This design was run with modified .lib files in place of the original ASAP7 PDK's. Gate delays, capacitances and power were changed (see the excerpt below), so these are not the results of the original ASAP7. The PDK's .lef, .gds and wire RC files are unchanged.

<file path="src/rtl/mips_pkg.sv">
`default_nettype none
// ============================================================================
// Module      : mips_pkg
// Description : Shared ALU-control, forward-select and bubble encodings for
//               the MIPS ID/EX operand stage.
// Revision    : 1.0 - initial release
// ============================================================================
package mips_pkg;

  localparam logic [1:0] ALU_AND = 2'b00;
  localparam logic [1:0] ALU_OR  = 2'b01;
  localparam logic [1:0] ALU_ADD = 2'b10;
  localparam logic [1:0] ALU_SUB = 2'b11;

  localparam logic [1:0] FWD_REG   = 2'b00;
  localparam logic [1:0] FWD_EXMEM = 2'b01;
  localparam logic [1:0] FWD_MEMWB = 2'b10;

  // A bubble is a valid-low slot whose ALU still sees a harmless ADD
  localparam logic       BUBBLE_VALID    = 1'b0;
  localparam logic [1:0] BUBBLE_ALU_CTRL = ALU_ADD;

endpackage
`default_nettype wire

</file>
<file path="src/rtl/fwd_mux.sv">
`default_nettype none
// ============================================================================
// Module      : fwd_mux
// Description : Per-source RAW bypass select; EX/MEM beats MEM/WB, and
//               register 0 is never forwarded.
// Revision    : 1.0 - initial release
// ============================================================================
module fwd_mux
  import mips_pkg::*;
#(
  parameter int DW = 32,
  parameter int RW = 5
) (
  input  logic [RW-1:0] src,
  input  logic [DW-1:0] reg_data,
  input  logic          exmem_reg_write,
  input  logic [RW-1:0] exmem_rd,
  input  logic [DW-1:0] exmem_result,
  input  logic          memwb_reg_write,
  input  logic [RW-1:0] memwb_rd,
  input  logic [DW-1:0] memwb_result,
  output logic [DW-1:0] fwd_data,
  output logic [1:0]    fwd_sel
);

  always_comb begin
    fwd_sel  = FWD_REG;
    fwd_data = reg_data;
    if (exmem_reg_write && (exmem_rd != '0) && (exmem_rd == src)) begin
      fwd_sel  = FWD_EXMEM;
      fwd_data = exmem_result;
    end else if (memwb_reg_write && (memwb_rd != '0) && (memwb_rd == src)) begin
      fwd_sel  = FWD_MEMWB;
      fwd_data = memwb_result;
    end
  end

endmodule
`default_nettype wire

</file>
<file path="src/rtl/id_ex_operand_stage.sv">
`default_nettype none
// ============================================================================
// Module      : id_ex_operand_stage
// Description : ID/EX pipeline register with operand forwarding and load-use
//               stall detection feeding the ALU.
// Revision    : 1.0 - initial release
// ============================================================================
module id_ex_operand_stage
  import mips_pkg::*;
#(
  parameter int DW = 32,
  parameter int RW = 5
) (
  input  logic          clk,
  input  logic          rst_n,
  input  logic          id_valid,
  input  logic [DW-1:0] id_rs_data,
  input  logic [DW-1:0] id_rt_data,
  input  logic [15:0]   id_imm,
  input  logic [RW-1:0] id_rs,
  input  logic [RW-1:0] id_rt,
  input  logic [RW-1:0] id_rd,
  input  logic [1:0]    id_alu_ctrl,
  input  logic          id_alu_src,
  input  logic          id_reg_dst,
  input  logic          id_reg_write,
  input  logic          id_mem_read,
  input  logic          id_mem_write,
  input  logic          hold,
  input  logic          flush,
  input  logic          exmem_reg_write,
  input  logic [RW-1:0] exmem_rd,
  input  logic [DW-1:0] exmem_result,
  input  logic          memwb_reg_write,
  input  logic [RW-1:0] memwb_rd,
  input  logic [DW-1:0] memwb_result,
  output logic [DW-1:0] alu_op1,
  output logic [DW-1:0] alu_op2,
  output logic [1:0]    alu_ctrl,
  output logic          ex_valid,
  output logic [RW-1:0] ex_dest,
  output logic          ex_reg_write,
  output logic          ex_mem_read,
  output logic          ex_mem_write,
  output logic [DW-1:0] ex_store_data,
  output logic          load_use_stall
);

  logic          valid_q, valid_d;
  logic [RW-1:0] rs_q, rs_d, rt_q, rt_d, dest_q, dest_d;
  logic [DW-1:0] rs_data_q, rs_data_d, rt_data_q, rt_data_d, imm_q, imm_d;
  logic [1:0]    alu_ctrl_q, alu_ctrl_d;
  logic          alu_src_q, alu_src_d;
  logic          reg_write_q, reg_write_d;
  logic          mem_read_q, mem_read_d;
  logic          mem_write_q, mem_write_d;

  logic          stall;
  logic [DW-1:0] rs_fwd, rt_fwd;
  logic [1:0]    rs_sel, rt_sel;
  logic [3:0]    fwd_sel_unused;

  // An immediate-form consumer only reads rt when it is a store
  assign stall = !flush && valid_q && mem_read_q && (dest_q != '0) && id_valid &&
                 ((dest_q == id_rs) ||
                  ((dest_q == id_rt) && (!id_alu_src || id_mem_write)));

  always_comb begin
    valid_d     = valid_q;
    rs_d        = rs_q;
    rt_d        = rt_q;
    dest_d      = dest_q;
    rs_data_d   = rs_data_q;
    rt_data_d   = rt_data_q;
    imm_d       = imm_q;
    alu_ctrl_d  = alu_ctrl_q;
    alu_src_d   = alu_src_q;
    reg_write_d = reg_write_q;
    mem_read_d  = mem_read_q;
    mem_write_d = mem_write_q;
    if (flush || (!hold && stall)) begin
      valid_d     = BUBBLE_VALID;
      rs_d        = '0;
      rt_d        = '0;
      dest_d      = '0;
      rs_data_d   = '0;
      rt_data_d   = '0;
      imm_d       = '0;
      alu_ctrl_d  = BUBBLE_ALU_CTRL;
      alu_src_d   = 1'b0;
      reg_write_d = 1'b0;
      mem_read_d  = 1'b0;
      mem_write_d = 1'b0;
    end else if (!hold) begin
      valid_d     = id_valid;
      rs_d        = id_rs;
      rt_d        = id_rt;
      dest_d      = id_reg_dst ? id_rd : id_rt;
      rs_data_d   = id_rs_data;
      rt_data_d   = id_rt_data;
      imm_d       = {{(DW-16){id_imm[15]}}, id_imm};
      alu_ctrl_d  = id_alu_ctrl;
      alu_src_d   = id_alu_src;
      reg_write_d = id_reg_write & id_valid;
      mem_read_d  = id_mem_read  & id_valid;
      mem_write_d = id_mem_write & id_valid;
    end
  end

  always_ff @(posedge clk or negedge rst_n) begin
    if (!rst_n) begin
      valid_q     <= BUBBLE_VALID;
      rs_q        <= '0;
      rt_q        <= '0;
      dest_q      <= '0;
      rs_data_q   <= '0;
      rt_data_q   <= '0;
      imm_q       <= '0;
      alu_ctrl_q  <= BUBBLE_ALU_CTRL;
      alu_src_q   <= 1'b0;
      reg_write_q <= 1'b0;
      mem_read_q  <= 1'b0;
      mem_write_q <= 1'b0;
    end else begin
      valid_q     <= valid_d;
      rs_q        <= rs_d;
      rt_q        <= rt_d;
      dest_q      <= dest_d;
      rs_data_q   <= rs_data_d;
      rt_data_q   <= rt_data_d;
      imm_q       <= imm_d;
      alu_ctrl_q  <= alu_ctrl_d;
      alu_src_q   <= alu_src_d;
      reg_write_q <= reg_write_d;
      mem_read_q  <= mem_read_d;
      mem_write_q <= mem_write_d;
    end
  end

  fwd_mux #(.DW(DW), .RW(RW)) u_fwd_rs (
    .src             (rs_q),
    .reg_data        (rs_data_q),
    .exmem_reg_write (exmem_reg_write),
    .exmem_rd        (exmem_rd),
    .exmem_result    (exmem_result),
    .memwb_reg_write (memwb_reg_write),
    .memwb_rd        (memwb_rd),
    .memwb_result    (memwb_result),
    .fwd_data        (rs_fwd),
    .fwd_sel         (rs_sel)
  );

  fwd_mux #(.DW(DW), .RW(RW)) u_fwd_rt (
    .src             (rt_q),
    .reg_data        (rt_data_q),
    .exmem_reg_write (exmem_reg_write),
    .exmem_rd        (exmem_rd),
    .exmem_result    (exmem_result),
    .memwb_reg_write (memwb_reg_write),
    .memwb_rd        (memwb_rd),
    .memwb_result    (memwb_result),
    .fwd_data        (rt_fwd),
    .fwd_sel         (rt_sel)
  );

  // Select codes are kept for debug visibility only
  assign fwd_sel_unused = {rs_sel, rt_sel};

  assign alu_op1        = rs_fwd;
  assign alu_op2        = alu_src_q ? imm_q : rt_fwd;
  assign ex_store_data  = rt_fwd;
  assign alu_ctrl       = alu_ctrl_q;
  assign ex_valid       = valid_q;
  assign ex_dest        = dest_q;
  assign ex_reg_write   = reg_write_q;
  assign ex_mem_read    = mem_read_q;
  assign ex_mem_write   = mem_write_q;
  assign load_use_stall = stall;

endmodule
`default_nettype wire

</file>
<file path="config.mk">
export PLATFORM = asap7
export DESIGN_NAME = id_ex_operand_stage
export DESIGN_NICKNAME = d
export VERILOG_FILES = /design/src/rtl/mips_pkg.sv /design/src/rtl/fwd_mux.sv /design/src/rtl/id_ex_operand_stage.sv
export SDC_FILE = /design/constraint.sdc
export NUM_CORES = 1
export LEC_CHECK = 0
export ABC_AREA = 1
export BC_NLDM_LIB_FILES = /design/modified/asap7sc7p5t_AO_RVT_FF_nldm_211120.lib /design/modified/asap7sc7p5t_INVBUF_RVT_FF_nldm_220122.lib /design/modified/asap7sc7p5t_OA_RVT_FF_nldm_211120.lib /design/modified/asap7sc7p5t_SIMPLE_RVT_FF_nldm_211120.lib /design/modified/asap7sc7p5t_SEQ_RVT_FF_nldm_220123.lib
export BUFFER_PORTS_ARGS = -buffer_cell BUFx2_ASAP7_75t_R
export CORE_UTILIZATION = 45
export CORNER = BC
export DETAILED_ROUTE_END_ITERATION = 10
export GPL_ROUTABILITY_DRIVEN = 0
export PLACE_DENSITY_LB_ADDON = 0.05
export RECOVER_POWER = 25
export SLEW_MARGIN = 10
export SYNTH_ARGS = -nofsm -noshare
export SYNTH_HDL_FRONTEND = slang
export SYNTH_SLANG_ARGS = --single-unit
</file>
<file path="constraint.sdc">
# times in ps, capacitances in fF
create_clock -name clk -period 305 [get_ports clk]
set_input_delay 0 -clock clk [delete_from_list [all_inputs] [get_ports clk]]
set_output_delay 0 -clock clk [all_outputs]
set_load 3 [all_outputs]
</file>
<file path="asap7_excerpts/config.mk">
# Excerpt of asap7/config.mk
# The design's config.mk overrides what is set with ?=.
export DONT_USE_CELLS          = *x1p*_ASAP7* *xp*_ASAP7*
export DONT_USE_CELLS          += SDF* ICG*
export MIN_ROUTING_LAYER       ?= M2
export MIN_CLK_ROUTING_LAYER   ?= M4
export MAX_ROUTING_LAYER       ?= M7
</file>
<file path="asap7_excerpts/tech.lef">
# Excerpt of asap7/lef/asap7_tech_1x_201209.lef
LAYER M1
  TYPE ROUTING ;
  DIRECTION VERTICAL ;
  PITCH 0.036 ;
  WIDTH 0.018 ;
END M1
LAYER M2
  TYPE ROUTING ;
  DIRECTION HORIZONTAL ;
  WIDTH 0.018 ;
  PITCH 0.045 0.036 ;
END M2
LAYER M3
  TYPE ROUTING ;
  DIRECTION VERTICAL ;
  PITCH 0.036 ;
  WIDTH 0.018 ;
END M3
LAYER M4
  TYPE ROUTING ;
  DIRECTION HORIZONTAL ;
  PITCH 0.048 ;
  WIDTH 0.024 ;
END M4
LAYER M5
  TYPE ROUTING ;
  DIRECTION VERTICAL ;
  PITCH 0.048 ;
  WIDTH 0.024 ;
END M5
LAYER M6
  TYPE ROUTING ;
  DIRECTION HORIZONTAL ;
  PITCH 0.064 ;
  WIDTH 0.032 ;
END M6
LAYER M7
  TYPE ROUTING ;
  DIRECTION VERTICAL ;
  PITCH 0.064 ;
  WIDTH 0.032 ;
  TYPE ROUTING ;
  DIRECTION VERTICAL ;
END M7
# Excerpt of asap7/lef/asap7sc7p5t_28_R_1x_220121a.lef
SITE asap7sc7p5t
  CLASS CORE ;
  SIZE 0.054 BY 0.270 ;
END asap7sc7p5t
</file>
<file path="asap7_excerpts/setRC.tcl">
# Excerpt of asap7/setRC.tcl
# kohm/um and fF/um, for estimates until the routed wires are extracted.
set_layer_rc -layer M2 -resistance 4.62311E-02 -capacitance 1.84542E-01
set_layer_rc -layer M3 -resistance 3.63251E-02 -capacitance 1.53955E-01
set_layer_rc -layer M4 -resistance 2.03083E-02 -capacitance 1.89434E-01
set_layer_rc -layer M5 -resistance 1.93005E-02 -capacitance 1.71593E-01
set_layer_rc -layer M6 -resistance 1.18619E-02 -capacitance 1.76146E-01
set_layer_rc -layer M7 -resistance 1.25311E-02 -capacitance 1.47030E-01
set_wire_rc -signal -resistance 3.23151E-02 -capacitance 1.73323E-01
set_wire_rc -clock -resistance 5.13971E-02 -capacitance 1.44549E-01
</file>
<file path="asap7_excerpts/modified/cells.lib">
/* modified .lib: these are not the original PDK's values */
/* An excerpt, not the whole library; the values are the modified ones that the flow read. Cells:
   for some kinds of gate, the type with the most total area after synthesis of the first run. Some
   cells of the worst setup path after synthesis of the first run are included. Some of that path's
   arcs have their delay table, with only the index points near the path's slews and loads. Further
   tables are examples, with their first few index points only. Units and nominal conditions, the
   same in each file, are given once. Other cells, attributes and tables are omitted. */
/* /design/modified/asap7sc7p5t_AO_RVT_FF_nldm_211120.lib (modified) */
library (asap7sc7p5t_AO_RVT_FF_nldm_211120) {
  delay_model : table_lookup;
  capacitive_load_unit (1,ff);
  leakage_power_unit : "1pW";
  time_unit : "1ps";
  voltage_unit : "1V";
  nom_voltage : 0.77;
  lu_table_template (delay_template_7x7_x1) {
    variable_1 : input_net_transition;
    variable_2 : total_output_net_capacitance;
  }
  power_lut_template (power_template_7x7_x1) {
    variable_1 : input_transition_time;
    variable_2 : total_output_net_capacitance;
  }
  cell (AOI21x1_ASAP7_75t_R) {
    area : 0.11664;
    leakage_power () {
      value : 32.317;
    }
    pin (Y) {
      direction : output;
      function : "(!A1 * !B) + (!A2 * !B)";
      timing () {
        related_pin : "A1";
        timing_sense : negative_unate;
        timing_type : combinational;
        cell_fall (delay_template_7x7_x1) {
          index_1 ("10, 20, 40");
          index_2 ("2.88, 5.76");
          values ( \
            "11.0798, 16.3673", \
            "13.778, 19.1261", \
            "17.5767, 24.3713" \
          );
        }
      }
      internal_power () {
        related_pin : "B";
        when : "(!A1 * !A2)";
        rise_power (power_template_7x7_x1) {
          index_1 ("5, 10");
          index_2 ("0.36, 0.72");
          values ( \
            "0.402752, 0.408682", \
            "0.395974, 0.399264" \
          );
        }
      }
    }
    pin (A1) {
      direction : input;
      capacitance : 0.843057;
    }
    pin (A2) {
      direction : input;
      capacitance : 0.741044;
    }
    pin (B) {
      direction : input;
      capacitance : 0.844302;
    }
  }
}
/* /design/modified/asap7sc7p5t_INVBUF_RVT_FF_nldm_220122.lib (modified) */
library (asap7sc7p5t_INVBUF_RVT_FF_nldm_211120) {
  lu_table_template (delay_template_7x7_x1) {
    variable_1 : input_net_transition;
    variable_2 : total_output_net_capacitance;
  }
  cell (BUFx2_ASAP7_75t_R) {
    area : 0.0729;
    leakage_power () {
      value : 39.1404;
    }
    pin (Y) {
      direction : output;
      function : "A";
    }
    pin (A) {
      direction : input;
      capacitance : 0.432782;
    }
  }
  cell (BUFx6f_ASAP7_75t_R) {
    area : 0.1458;
    pin (Y) {
      direction : output;
      function : "A";
      timing () {
        related_pin : "A";
        timing_sense : positive_unate;
        timing_type : combinational;
        cell_rise (delay_template_7x7_x1) {
          index_1 ("20, 40, 80");
          index_2 ("2.88, 5.76");
          values ( \
            "14.2201, 15.8101", \
            "17.4501, 19.0847", \
            "21.6391, 23.3707" \
          );
        }
      }
    }
    pin (A) {
      direction : input;
      capacitance : 0.99987;
    }
  }
  cell (INVx1_ASAP7_75t_R) {
    area : 0.04374;
    leakage_power () {
      value : 17.6127;
    }
    pin (Y) {
      direction : output;
      function : "!A";
    }
    pin (A) {
      direction : input;
      capacitance : 0.45809;
    }
  }
  cell (INVx4_ASAP7_75t_R) {
    area : 0.08748;
    pin (Y) {
      direction : output;
      function : "!A";
      timing () {
        related_pin : "A";
        timing_sense : negative_unate;
        timing_type : combinational;
        cell_rise (delay_template_7x7_x1) {
          index_1 ("40, 80");
          index_2 ("2.88, 5.76");
          values ( \
            "16.1888, 21.9599", \
            "21.6979, 29.5796" \
          );
        }
      }
    }
    pin (A) {
      direction : input;
      capacitance : 1.73751;
    }
  }
}
/* /design/modified/asap7sc7p5t_OA_RVT_FF_nldm_211120.lib (modified) */
library (asap7sc7p5t_OA_RVT_FF_nldm_211120) {
  lu_table_template (delay_template_7x7_x1) {
    variable_1 : input_net_transition;
    variable_2 : total_output_net_capacitance;
  }
  cell (OA21x2_ASAP7_75t_R) {
    area : 0.10206;
    leakage_power () {
      value : 42.6215;
    }
    pin (Y) {
      direction : output;
      function : "(A1 * B) + (A2 * B)";
    }
    pin (A1) {
      direction : input;
      capacitance : 0.624541;
    }
    pin (A2) {
      direction : input;
      capacitance : 0.654975;
    }
    pin (B) {
      direction : input;
      capacitance : 0.642684;
    }
  }
  cell (OAI21x1_ASAP7_75t_R) {
    area : 0.11664;
    pin (Y) {
      direction : output;
      function : "(!A1 * !A2) + (!B)";
      timing () {
        related_pin : "A2";
        timing_sense : negative_unate;
        timing_type : combinational;
        cell_rise (delay_template_7x7_x1) {
          index_1 ("5, 10, 20");
          index_2 ("0.72, 1.44");
          values ( \
            "7.69871, 9.5954", \
            "8.88491, 10.8085", \
            "10.7285, 12.9258" \
          );
        }
      }
    }
    pin (A1) {
      direction : input;
      capacitance : 1.2516;
    }
    pin (A2) {
      direction : input;
      capacitance : 1.08971;
    }
    pin (B) {
      direction : input;
      capacitance : 1.39268;
    }
  }
}
/* /design/modified/asap7sc7p5t_SIMPLE_RVT_FF_nldm_211120.lib (modified) */
library (asap7sc7p5t_SIMPLE_RVT_FF_nldm_250407) {
  lu_table_template (delay_template_7x7) {
    variable_1 : input_net_transition;
    variable_2 : total_output_net_capacitance;
  }
  power_lut_template (power_template_7x7) {
    variable_1 : input_transition_time;
    variable_2 : total_output_net_capacitance;
  }
  cell (AND3x1_ASAP7_75t_R) {
    area : 0.08748;
    cell_leakage_power : 30.3067;
    leakage_power () {
      value : 30.3067;
    }
    pin (Y) {
      direction : output;
      function : "(A * B * C)";
      timing () {
        related_pin : "A";
        timing_sense : positive_unate;
        timing_type : combinational;
        cell_rise (delay_template_7x7) {
          index_1 ("5, 10");
          index_2 ("0.72, 1.44");
          values ( \
            "12.9879, 15.0987", \
            "14.0233, 16.1224" \
          );
        }
      }
    }
    pin (A) {
      direction : input;
      capacitance : 0.489991;
    }
    pin (B) {
      direction : input;
      capacitance : 0.459335;
    }
    pin (C) {
      direction : input;
      capacitance : 0.484063;
    }
  }
  cell (NAND2x1_ASAP7_75t_R) {
    area : 0.08748;
    cell_leakage_power : 31.3998;
    leakage_power () {
      value : 31.3998;
    }
    pin (Y) {
      direction : output;
      function : "(!A) + (!B)";
      timing () {
        related_pin : "B";
        timing_sense : negative_unate;
        timing_type : combinational;
        cell_rise (delay_template_7x7) {
          index_1 ("5, 10, 20");
          index_2 ("0.72, 1.44, 2.88");
          values ( \
            "8.34768, 11.1382, 16.4514", \
            "10.4572, 13.288, 18.6129", \
            "13.4619, 17.2056, 23.1348" \
          );
        }
      }
    }
    pin (A) {
      direction : input;
      capacitance : 0.776866;
    }
    pin (B) {
      direction : input;
      capacitance : 0.777996;
    }
  }
  cell (NOR2x1_ASAP7_75t_R) {
    area : 0.08748;
    cell_leakage_power : 26.6063;
    leakage_power () {
      value : 26.6063;
    }
    pin (Y) {
      direction : output;
      function : "(!A * !B)";
      internal_power () {
        related_pin : "B";
        rise_power (power_template_7x7) {
          index_1 ("5, 10");
          index_2 ("0.72, 1.44");
          values ( \
            "0.751782, 0.769156", \
            "0.732466, 0.746874" \
          );
        }
      }
    }
    pin (A) {
      direction : input;
      capacitance : 0.729925;
    }
    pin (B) {
      direction : input;
      capacitance : 0.739807;
    }
  }
  cell (NOR2x2_ASAP7_75t_R) {
    area : 0.1458;
    pin (Y) {
      direction : output;
      function : "(!A * !B)";
      timing () {
        related_pin : "B";
        timing_sense : negative_unate;
        timing_type : combinational;
        cell_rise (delay_template_7x7) {
          index_1 ("20, 40");
          index_2 ("2.88, 5.76, 11.52");
          values ( \
            "15.2884, 21.0058, 30.5816", \
            "19.3634, 26.8478, 38.497" \
          );
        }
      }
    }
    pin (A) {
      direction : input;
      capacitance : 1.41257;
    }
    pin (B) {
      direction : input;
      capacitance : 1.49181;
    }
  }
  cell (TIEHIx1_ASAP7_75t_R) {
    area : 0.04374;
    cell_leakage_power : 0.302696;
    leakage_power () {
      value : 0.302696;
    }
    pin (H) {
      direction : output;
      function : "1";
    }
  }
  cell (XOR2x2_ASAP7_75t_R) {
    area : 0.16038;
    cell_leakage_power : 67.8196;
    leakage_power () {
      value : 67.8196;
    }
    pin (Y) {
      direction : output;
      function : "(A * !B) + (!A * B)";
      timing () {
        related_pin : "A";
        timing_sense : non_unate;
        timing_type : combinational;
        cell_rise (delay_template_7x7) {
          index_1 ("5, 10, 20");
          index_2 ("1.44, 2.88, 5.76");
          values ( \
            "34.7369, 38.6246, 45.2426", \
            "36.9435, 40.8373, 47.454", \
            "40.781, 44.6781, 51.2989" \
          );
        }
      }
    }
    pin (A) {
      direction : input;
      capacitance : 0.796661;
    }
    pin (B) {
      direction : input;
      capacitance : 0.865392;
    }
  }
}
/* /design/modified/asap7sc7p5t_SEQ_RVT_FF_nldm_220123.lib (modified) */
library (asap7sc7p5t_SEQ_RVT_FF_nldm_220123) {
  lu_table_template (delay_template_7x7) {
    variable_1 : input_net_transition;
    variable_2 : total_output_net_capacitance;
  }
  power_lut_template (passive_power_template_7x1) {
    variable_1 : input_transition_time;
  }
  cell (DFFASRHQNx1_ASAP7_75t_R) {
    area : 0.37908;
    leakage_power () {
      value : 125.843;
    }
    pin (QN) {
      direction : output;
      function : "IQN";
      timing () {
        related_pin : "CLK";
        timing_sense : non_unate;
        timing_type : rising_edge;
        cell_fall (delay_template_7x7) {
          index_1 ("5, 10");
          index_2 ("1.44, 2.88, 5.76");
          values ( \
            "56.617, 65.4592, 78.9459", \
            "58.7691, 67.6123, 81.0949" \
          );
        }
      }
    }
    pin (CLK) {
      direction : input;
      capacitance : 0.412585;
      internal_power () {
        when : "(!D * !RESETN * !SETN * !QN)";
        rise_power (passive_power_template_7x1) {
          index_1 ("5, 10");
          values ( \
            "0.54858, 0.540642" \
          );
        }
      }
    }
    pin (D) {
      direction : input;
      capacitance : 0.511212;
    }
    pin (RESETN) {
      direction : input;
      capacitance : 0.658385;
    }
    pin (SETN) {
      direction : input;
      capacitance : 0.954857;
    }
    ff (IQN,IQNN) {
      clear : "!SETN";
      clocked_on : "CLK";
      next_state : "!D";
      preset : "!RESETN";
    }
  }
}
</file>
(results with the modified .lib)
# == After elaboration in Yosys (flattened, before gate mapping) ==
# Cells that the tools add are included.
# word_totals
out_inout_bits,108
latchBits,0
in_bits,183
ff_bits,118
elab_cells,74
ram_bits,0
n_memories,0
mem_bits_ro,0
# op_classes
n_shift,0
magnitude_cmp,0
bitwise,3
n_mul,0
n_mux,30
add_sub_neg,0
eq_ne,7
reduce_logical,22
div_mod_pow,0
# ops
operator,count
$mux 32,11
$mux 5,7
$eq 5x5->1,6
$reduce_bool 5->1,3
$logic_and 1x1->1,13
$mux 1,10
$mux 2,2
$and 1x1->1,3
$logic_not 1->1,3
$logic_or 1x1->1,3
$ne 2x1->1 const B,1

# == Logic depth before layout (Yosys ltp) ==
# Gate-level depths: netlist of the first run.
# depth
word_depth,9
mapped_depth,11

# == By module ==
# From an unflattened synthesis of the first run, not the netlist that was laid out.
# hier_totals
cells_unflattened,1274
area_unflattened_um2,148.089
# modules_own_cells
module,area_each_um2,cells_per_inst,instances
id_ex_operand_stage,94.289,830,1
fwd_mux,26.900,222,2

# == Worst setup path after synthesis of the first run ==
# OpenSTA, ideal clock, no wires.
# synth_timing
path_kind,register -> register
start,reg dest_q[0] (netlist: ex_dest[0])
end,reg rs_q[0]
n_path_buf,3
synth_period_minus_slack_ps,240.7
arrival_ps,220.4
t_required_ps,284.8
slack_ps,64.3
path_stages_with_launch,12
setup_time_ps,20.2
cell_sequence,DFFASRHQNx1 -> INVx4 -> NOR2x2 -> OAI21x1 -> NOR2x1 -> NAND2x1 -> AOI21x1 -> NOR2x2 -> BUFx6f -> BUFx4f -> AO21x1 -> BUFx3
# synth_via
elab_chain_cells,7
word_cells_on_any_way,12
cone_classes,eq/ne (3); mux (1); reduce/logical (8)
# synth_lines
element,line_no,text
start: declaration,id_ex_operand_stage.sv:50,"logic [RW-1:0] rs_q, rs_d, rt_q, rt_d, dest_q, dest_d;"
start signal: assignment,id_ex_operand_stage.sv:128,dest_q <= dest_d;
$eq 5x5->1 / $reduce_bool 5->1 (equally long branches),"id_ex_operand_stage.sv:66, id_ex_operand_stage.sv:64",
"$logic_and 1x1->1, on equally long branches","id_ex_operand_stage.sv:66, id_ex_operand_stage.sv:64",
$logic_or 1x1->1 / $logic_and 1x1->1 (equally long branches),"id_ex_operand_stage.sv:65, id_ex_operand_stage.sv:64",
$logic_and 1x1->1 *,id_ex_operand_stage.sv:64,assign stall = !flush && valid_q && mem_read_q && (dest_q != '0) && id_valid &&
via load_use_stall,id_ex_operand_stage.sv:46,output logic load_use_stall
$logic_and 1x1->1 *,id_ex_operand_stage.sv:81,if (flush || (!hold && stall)) begin
$logic_or 1x1->1 *,id_ex_operand_stage.sv:81,
$ne 2x1->1 (no line) / $mux 5 (equally long branches),-,
end signal: assignment,id_ex_operand_stage.sv:126,rs_q <= rs_d;
end: declaration,id_ex_operand_stage.sv:50,
# Mark *: on every way through the listed nets, which the timed path passes. The rest lies on a longest branch.
# A chain may end at the register's enable or synchronous reset.

# == Worst setup path after layout of the first run ==
# layout_timing
start,reg rs_q[2]
end,out alu_op1[15]
# layout_via
elab_chain_cells,4
word_cells_on_any_way,6
cone_classes,eq/ne (2); mux (2); reduce/logical (2)
# layout_lines
element,line_no,text
$eq 5x5->1,fwd_mux.sv:32,end else if (memwb_reg_write && (memwb_rd != '0) && (memwb_rd == src)) begin
$logic_and 1x1->1,fwd_mux.sv:32,
$mux 32,fwd_mux.sv:32,
$mux 32 *,fwd_mux.sv:29,if (exmem_reg_write && (exmem_rd != '0) && (exmem_rd == src)) begin
end: declaration,id_ex_operand_stage.sv:37,"output logic [DW-1:0] alu_op1,"
# Every way passes the cells marked *; elsewhere a longest branch is shown, timed or not.

# == The excerpt's cells in the synthesized netlist of the first run ==
# synth_cell_usage
cell,count,total_area_um2
DFFASRHQNx1,102,38.666
AOI21x1,145,16.913
NOR2x1,140,12.247
BUFx2,156,11.372
INVx1,237,10.366
AND3x1,112,9.798
OA21x2,45,4.593
NAND2x1,41,3.587
XOR2x2,11,1.764
NOR2x2,6,0.875
INVx4,3,0.262
BUFx6f,1,0.146
OAI21x1,1,0.117
TIEHIx1,1,0.044
other types (12),210,19.464
total,1211,130.214

# == Worst setup path after synthesis of the first run, arc by arc ==
# OpenSTA, ideal clock, no wires.
# synth_launch
path_kind,register -> register
launch_clock_arrival_ps,0.0
# synth_arcs
cell,arc,edge_in_out,input_slew_ps,load_cap_fF,arc_delay_ps
DFFASRHQNx1,CLK -> QN,rise -> fall,0.0,4.10,69.0
INVx4,A -> Y,fall -> rise,45.7,4.98,21.4
NOR2x2,B -> Y,rise -> fall,26.1,1.09,11.4
OAI21x1,A2 -> Y,fall -> rise,12.2,0.74,9.3
NOR2x1,B -> Y,rise -> fall,14.7,0.78,10.3
NAND2x1,B -> Y,fall -> rise,16.2,0.83,12.9
AOI21x1,A1 -> Y,rise -> fall,16.5,4.49,15.8
NOR2x2,B -> Y,fall -> rise,23.6,4.46,19.3
BUFx6f,A -> Y,rise -> rise,25.7,4.93,16.3
BUFx4f,A -> Y,rise -> rise,8.2,4.22,13.4
AO21x1,A1 -> Y,rise -> rise,8.9,0.52,11.2
BUFx3,A -> Y,rise -> rise,6.1,0.51,10.1
# synth_capture
arrival_ps,220.4
t_required_ps,284.8
slack_ps,64.3

(results with the modified .lib)
==> results.toml, run 1 <==
[floorplanning]
core_area_um2 = 284
io_pins = 291
die_x_um = 19.0
chipHeight_um = 19.0
die_area_um2 = 361
initial_core_util = 0.459
rows = 62

[worst_setup_path]
critPathCapture = "alu_op1[15]"
worstReg2RegEnd = "rs_data_q[17]"
startpoint_type = "flip-flop"
r2r-start = "ex_dest[0]"
rrSetupSlack_ps = 30
critPathLaunch = "rs_q[2]"
slowest_delay_ps = 68
worst-path-stages = 7
worstPathBufferInverterCount = 2
reg2reg_depth = 10
critPathKind = "reg -> out"
crit_path_cell_trace = "XOR2x2, AND3x1, NAND3x2, BUFx3, OA21x2, AOI21x1, BUFx2"
cp-end-kind = "output pin"
cp_slowest_cell = "DFFASRHQNx1"
crit_fanout = 19
cp_top_family = "flip-flops"
critPathRequiredTime_ps = 305
arrival_ps = 294

[sta]
setup_viol = 0
period_share = 0.965
tightest_slew_ps = 146
tns_ps = 0
final_max_slew_viol_count = 0
grt_setup_unrepaired = "false"
finalClockSkew_ps = 3.16
hold_viol_final = 0
min_period_ps = 294
slew_headroom = 0.545
max_freq_mhz = 3400

[yosys]
synthTopCellsByCount = "INVx1, BUFx2, AOI21x1"
avgSynthCellArea_um2 = 0.108
synthDistinctLibCells = 26
yosysWarnings = 1
synth-main-ff-cell = "DFFASRHQNx1"
synth.ff_latch_count = 102
netlist_area_um2 = 130
ys_seq_area_frac = 0.297
yosysTopAreaCellShare = 0.297
ys_async_sr_fraction = 1.00
synthTopCellsByArea = "DFFASRHQNx1, AOI21x1, NOR2x1"
yosysMostFrequentCell = "INVx1"
synthCells = 1211
synth_area_leader_cell = "DFFASRHQNx1"

[pwr]
p_int_w = 0.00104
power.total_w = 0.00149
pwr_density_cell_nw_per_um2 = 8350
pwr-share-comb = 0.404
sequentialPowerShare = 0.426
clkPwrFrac = 0.170
switching_power_w = 0.000450
total_leakage_power_nw = 45.3
ir_worst_vdd_mv = 3.34
sw_frac_of_total = 0.303

[routing]
wl_m4_um = 394
avgViaCountPerCell = 6.21
drt_iter0_drc = 300
drt-m2-wl_mm = 1.34
post-route-drc-count = 0
wl_m3_mm = 1.98
dr.max_layer_used = "M5"
wl_per_cell_um = 1.96
drtAntennaViolNets = 0
drt_wl_total_mm = 3.85
drt-pass1-iter-count = 4
num_vias = 12200

[clocking]
h-tree-depth = 3
path_clk_slew_ps = 20
cts-root-buf = "BUFx4"
numCtsBuffers = 9
insertion_delay_ps = 45
cts_tree = "done"
clockBufferDepth = 2
cts_sinks = 102

[grt]
grt_max_degree = 57
grt_pass1_wl_mm = 5.86
grt_pass1_vias = 11200
grt_use_total = 0.127
grt-ovfl-total = 0

[run]
drv_cap = 0

[cells_and_area]
final-seq-area_um2 = 38.7
nets = 2023
syn2layout_area_growth_pct = 36.5
final.fill_count = 1768
multiInputGateArea_um2 = 67.5
diodes = 0
drive_gt1_frac = 0.450

[outcome]
status = "finished clean"

[place]
port-buffer-count = 290
hpwl_mm = 2.76

[worst_hold_path]
min_path_type = "in -> reg"
-- per-stage QoR --
step	setup WS [ps]	std cells	area, um2	util	hold WS, ps
final	10.7	1969	178	0.626	0.0591
after global placement	58.8	1573	148	0.523	9.63
after CTS	6.33	1911	174	0.611	-28.1
after global routing	1.06	1969	178	0.626	0.757
after floorplan	64.3	1312	135	-	-36.1
after detailed placement	57.5	1573	148	0.523	9.93
-- area by class of cell --
cell class	count	area share
flip-flops and latches	102	0.217
multi-input cells	687	0.380
inverters	246	0.0620
tie cells	102	0.0251
clock inverters	5	0.00271
repair buffers	692	0.287
well taps	124	0.0203
clock buffers	11	0.00623
-- cell families (layout without fill, tap and decap cells) --
group,count (synthesis),count (layout),synth area share
flip-flops,102,102,0.297
AO/OA/AOI/OAI,322,322,0.260
XOR/XNOR,13,13,0.0162
buffers and inverters,421,954,0.185
AND/OR/NAND/NOR,352,352,0.241
other,1,102,0.000336
-- per-layer routing --
| layer | GRT usage | vias to the layer above |
|---|---|---|
| M5 | 0.0318 | 0 |
| M4 | 0.0331 | 148 |
| M6 | 0 | 0 |
| M1 | - | 4823 |
| M7 | 0 | - |
| M3 | 0.274 | 780 |
| M2 | 0.277 | 6476 |
-- power groups by stage --
stage	sequential (W)	clock [W]	combinational, W
4_1_cts	0.000633	0.000256	0.000582
3_5_place_dp	0.000650	0	0.000496
6_report	0.000633	0.000252	0.000601
2_1_floorplan	0.000647	0	0.000376
3_3_place_gp	0.000649	0	0.000495
5_1_grt	0.000634	0.000266	0.000629
-- worst reg2reg max path: cells and delay by family, from the launching register on --
family          cells  stage delay, ps
compound gates      3              58
buf+inv             3              55
flops               1              79
simple gates        4              65
-- flip-flops by register name, summed over array words and instances (netlist names) --
signal        count
rs_q              5
ex_mem_write      1
rt_q              5
rs_data_q        32
alu_ctrl          2
ex_mem_read       1
ex_valid          1
alu_src_q         1
ex_dest           5
imm_q            16
rt_data_q        32
ex_reg_write      1
-- how the worst min path moves through the flow --
stage                     slack [ps]            from  cells after the start             to
after floorplan                  -36           rst_n                      0    alu_ctrl[1]
after global placement            10  id_alu_ctrl[1]                      3    alu_ctrl[1]
after detailed placement          10  id_alu_ctrl[1]                      3    alu_ctrl[1]
after CTS                        -28        id_rt[0]                      3        rt_q[0]
after global routing             0.8  id_rt_data[29]                      6  rt_data_q[29]
final                           0.06  id_rt_data[29]                      6  rt_data_q[29]
-- layout by cell type (no fill, tap or decap), types with 19 or more instances in the layout --
cell type,netlist,final
BUFx2,156,670
TIEHIx1,1,102
BUFx3,16,19
AND2x2,48,48
AO21x1,117,117
OA21x2,45,45
INVx1,237,235
DFFASRHQNx1,102,102
AOI21x1,145,145
NOR2x1,140,140
NAND2x1,41,41
AND3x1,112,112
-- timing repair --
action / CTS / global route
setup buffers: 0 / 3
endpoints found under the setup margin: 0 / 16
endpoints found under the hold margin: 153 / 22
resized for setup: 0 / 3
hold buffers: 322 / 55
Power figures use the tool's default switching activity.
==> inputs of run 2 (changes only) <==
BUFFER_PORTS_ARGS = -buffer_cell BUFx3_ASAP7_75t_R   (was -buffer_cell BUFx2_ASAP7_75t_R)
(results with the modified .lib)
==> results.toml, run 2 (synthesis results as in run 1) <==
[floorplanning]
io_pins = 291
chipHeight_um = 19.0
die_x_um = 19.0
rows = 62
die_area_um2 = 361
initial_core_util = 0.459
core_area_um2 = 284

[clocking]
h-tree-depth = 3
cts_setup_buffers = 0
cts_tree = "done"
clockBufferDepth = 2
cts-root-buf = "BUFx4"
insertion_delay_ps = 46
path_clk_slew_ps = 20
numCtsBuffers = 9
cts_sinks = 102

[worst_setup_path]
crit_fanout = 30
cp-end-kind = "output pin"
arrival_ps = 291
slowest_delay_ps = 72
r2r-start = "ex_dest[0]"
startpoint_type = "flip-flop"
worstPathBufferInverterCount = 2
critPathLaunch = "rs_q[4]"
critPathKind = "reg -> out"
cp_slowest_cell = "DFFASRHQNx1"
cp_top_family = "flip-flops"
crit_path_cell_trace = "XOR2x2, AND3x1, NAND3x2, BUFx6f, OA21x2, AOI21x1, BUFx3"
critPathRequiredTime_ps = 305

[cells_and_area]
syn2layout_area_growth_pct = 40.3
nets = 2021
final_common_cell = "BUFx2"
layout.cells.non_filler = 1967
final_cell_mix = "BUFx2, BUFx3, INVx1"
diodes = 0
top_regs = "rs_data_q: 32 flops, rt_data_q: 32 flops, imm_q: 16 flops"
drive_gt1_frac = 0.449

[sta]
tns_ps = 0
tightest_slew_ps = 242
grt_setup_unrepaired = "false"
final_max_slew_viol_count = 0
slew_headroom = 0.243
setup_viol = 0
finalClockSkew_ps = 4.26
period_share = 0.954
max_freq_mhz = 3440
min_period_ps = 291
hold_viol_final = 0

[place]
place_inst = 1568
port-buffer-count = 290
hpwl_mm = 2.71

[worst_hold_path]
min_path_type = "in -> reg"
hold_start = "id_rs_data[15]"

[routing]
wl_per_cell_um = 1.98
drt_iter0_drc = 276
avgViaCountPerCell = 6.28
post-route-drc-count = 0
drt_wl_total_mm = 3.89
num_vias = 12400
drtAntennaViolNets = 0
drt-pass1-iter-count = 4

[grt]
grt-ovfl-total = 0
grt_pass1_wl_mm = 5.90
grt_pass1_vias = 11500
grt_use_total = 0.128
grt_max_degree = 142

[outcome]
status = "finished clean"

[pwr]
total_leakage_power_nw = 48.2
ir_worst_vdd_mv = 3.04
pwr_density_cell_nw_per_um2 = 8370

[run]
drv_cap = 0
## run 2: cell types whose count changed in the layout (fill, tap and decap cells not counted), sizes merged
cell | before | now
BUF | 703 | 699
CKINVDC | 0 | 3
INV | 251 | 249
NAND3 | 2 | 3
## run 2: per-layer routing
layer | vias up | wire length (um) | part of all wire | track usage
M7 | - | 0 | 0 | 0
M6 | 0 | 0 | 0 | 0
M5 | 0 | 144 | 0.037 | 0.0324
M4 | 151 | 406 | 0.10 | 0.0370
M3 | 825 | 1990 | 0.51 | 0.273
M2 | 6559 | 1350 | 0.35 | 0.278
M1 | 4820 | - | - | -
## run 2: timing repair
| item | CTS | global route |
|---|---|---|
| endpoints found under the hold margin | 158 | 28 |
| setup endpoints to repair | 0 | 6 |
| hold buffers | 319 | 63 |
| resized for setup | 0 | 1 |
## run 2: worst register-to-register path: cells and delay by family (launching register included)
kind,cells,stage delay (ps)
buf+inv,5,85
compound gates,3,32
simple gates,5,70
flops,1,79
## run 2: final timing paths
check,endpoint,cells after the start,slack (ps)
worst max-delay path,alu_op1[1],7,14
worst min-delay path,rs_data_q[15],7,0.3
worst max register to register,ex_reg_write,13,21
worst min register to register,alu_ctrl[1],2,61
max in group asynchronous,alu_ctrl[1],6,218
min in group asynchronous,rs_data_q[8],6,10
## run 2: through the flow
stage / setup WS (ps) / util / instance area (um2) / hold slack (ps) / total power [W]
after floorplan: 64.3 / - / 135 / -36.1 / 0.00102
after global placement: 55.4 / 0.537 / 153 / 7.56 / 0.00118
after detailed placement: 52.4 / 0.537 / 153 / 7.68 / 0.00118
after CTS: 9.40 / 0.627 / 178 / -30.5 / 0.00151
after global routing: 4.95 / 0.644 / 183 / 0.0353 / 0.00157
final: 14.1 / 0.644 / 183 / 0.345 / 0.00153
## run 2: layout make-up
type	count	area, um2
tie	102	4.46
inverter	246	11.0
fill	1663	101
clock inverter	6	1.22
clock buffer	10	0.991
multi-input combinational	688	67.7
tap	124	3.62
timing repair buffer	689	55.0
sequential	102	38.7
## run 2: power breakdown
part / switching, W / leakage, nW / internal [W]
registers: 0.0000160 / 7.26 / 0.000617
clock network: 0.000164 / 0.586 / 0.0000890
logic: 0.000278 / 40.4 / 0.000365
total: 0.000458 / 48.2 / 0.00107
==> inputs of run 3 (changes only) <==
CORE_UTILIZATION = 36   (was 45)
SETUP_SLACK_MARGIN = 20.0   (was unset)
(results with the modified .lib)
==> results.toml, run 3 (synthesis results as in run 1) <==
[grt]
grt_pass1_wl_mm = 6.01
grt_max_degree = 102
grt_pass1_vias = 11500
grt-ovfl-total = 0
grt_use_total = 0.110

[sta]
min_period_ps = 273
max_freq_mhz = 3660
grt_setup_unrepaired = "true"
setup_viol = 0
finalClockSkew_ps = 4.62
period_share = 0.896
slew_headroom = 0.479
final_max_slew_viol_count = 0
tns_ps = 0
tightest_slew_ps = 167
hold_viol_final = 0

[floorplanning]
rows = 70
core_area_um2 = 358
initial_core_util = 0.363
io_pins = 291
die_x_um = 21.0
chipHeight_um = 21.0
die_area_um2 = 442

[cells_and_area]
syn2layout_area_growth_pct = 44.6
final.fill_count = 2236
nets = 2073
multiInputGateArea_um2 = 68.6
final_cell_mix = "BUFx2, BUFx3, INVx1"
finalCoreUtilization = 0.526
diodes = 0
final_common_cell = "BUFx2"
final-seq-area_um2 = 38.7
drive_gt1_frac = 0.476
top_regs = "rs_data_q: 32 flops, rt_data_q: 32 flops, imm_q: 16 flops"

[clocking]
path_clk_slew_ps = 22
cts_tree = "done"
cts_sinks = 102
numCtsBuffers = 9
insertion_delay_ps = 48
h-tree-depth = 3
clockBufferDepth = 2
cts-root-buf = "BUFx4"

[routing]
wl_m4_um = 340
avgViaCountPerCell = 6.07
post-route-drc-count = 0
wl_m3_mm = 2.07
drt_iter0_drc = 181
num_vias = 12300
drt-pass1-iter-count = 4
wl_per_cell_um = 2.01
drt_wl_total_mm = 4.08
drtAntennaViolNets = 0
drt-m2-wl_mm = 1.51

[worst_setup_path]
reg2reg_depth = 8
rrSetupSlack_ps = 43
critPathKind = "reg -> out"
critPathCapture = "alu_op2[23]"
critPathRequiredTime_ps = 305
worstReg2RegEnd = "rt_data_q[3]"
cp-end-kind = "output pin"
r2r-start = "ex_dest[3]"
crit_fanout = 17
critPathLaunch = "rt_q[0]"
startpoint_type = "flip-flop"
arrival_ps = 273

[place]
port-buffer-count = 290
hpwl_mm = 2.94

[outcome]
status = "finished clean"

[pwr]
total_leakage_power_nw = 51.4
pwr_density_cell_nw_per_um2 = 8200
ir_worst_vdd_mv = 2.32

[worst_hold_path]
min_path_type = "in -> reg"

[run]
drv_cap = 0
==> run 3: cell types whose count changed in the layout (fill, tap and decap cells not counted), moves of 3 or more <==
cell          before  now
BUFx3            299  314
BUFx6f             6   11
NAND2x2            0   17
INVx5              0    3
BUFx2            385  415
INVx1            235  232
NAND2x1           41   24
CKINVDCx5p33       3    0
==> run 3: power breakdown <==
part / switching (W) / internal, W
combinational: 0.000283 / 0.000381
sequential: 0.0000146 / 0.000617
clock: 0.000165 / 0.0000827
total: 0.000463 / 0.00108
==> run 3: cell type report <==
class                           count  area share
Clock buffer                        9     0.00488
Clock inverter                      6     0.00294
Timing Repair Buffer              742       0.318
Tie cell                          102      0.0237
Multi-Input combinational cell    687       0.364
Tap cell                          140      0.0217
Inverter                          246      0.0589
Sequential cell                   102       0.205
==> run 3: worst max-delay path: stages (launching register included) <==
cell and delay [ps]:
DFFASRHQNx1 72, XOR2x2 48, AND3x4 23, BUFx6f 18, AND3x1 16, AOI21x1 7
AOI21x1 8, INVx1 12, BUFx3 16
==> run 3: per-stage QoR <==
stage / area [um2] / setup WS, ps / total power, W / hold slack, ps / cells
floorplan: 135 / 64.3 / 0.00102 / -36.1 / 1312
global placement: 153 / 59.2 / 0.00119 / 2.03 / 1588
detailed placement: 153 / 57.2 / 0.00119 / 1.54 / 1588
CTS: 179 / 22.3 / 0.00152 / -33.1 / 1937
global route: 188 / 18.4 / 0.00160 / -0.104 / 2034
finish: 188 / 31.7 / 0.00154 / 0.592 / 2034
==> run 3: metal layers <==
metal  up-vias  part of all wire  track usage
M3         607              0.51        0.235
M6           0                 0            0
M2        6663              0.37        0.233
M7           -                 0            0
M1        4921                 -            -
M5           0             0.039       0.0329
M4         152             0.083       0.0332
==> run 3: what timing repair did <==
action                                  CTS  global route
gates cloned                              0             1
resized for setup                         4            41
endpoints found under the setup margin   43            70
pin swaps                                 0             3
setup buffers                             8            10
hold buffers                            326            86
endpoints found under the hold margin   149            30
==> run 3: worst min-delay path by stage <==
stage                   startpoint            end  slack (ps)  cells past startpoint
global route              id_rs[0]        rs_q[0]        -0.1                      6
CTS                 id_rt_data[30]  rt_data_q[30]         -33                      4
floorplan                    rst_n    alu_ctrl[1]         -36                      0
global placement             rst_n  rs_data_q[20]           2                      1
finish              id_rt_data[31]  rt_data_q[31]         0.6                      7
detailed placement           rst_n  rs_data_q[19]           2                      1
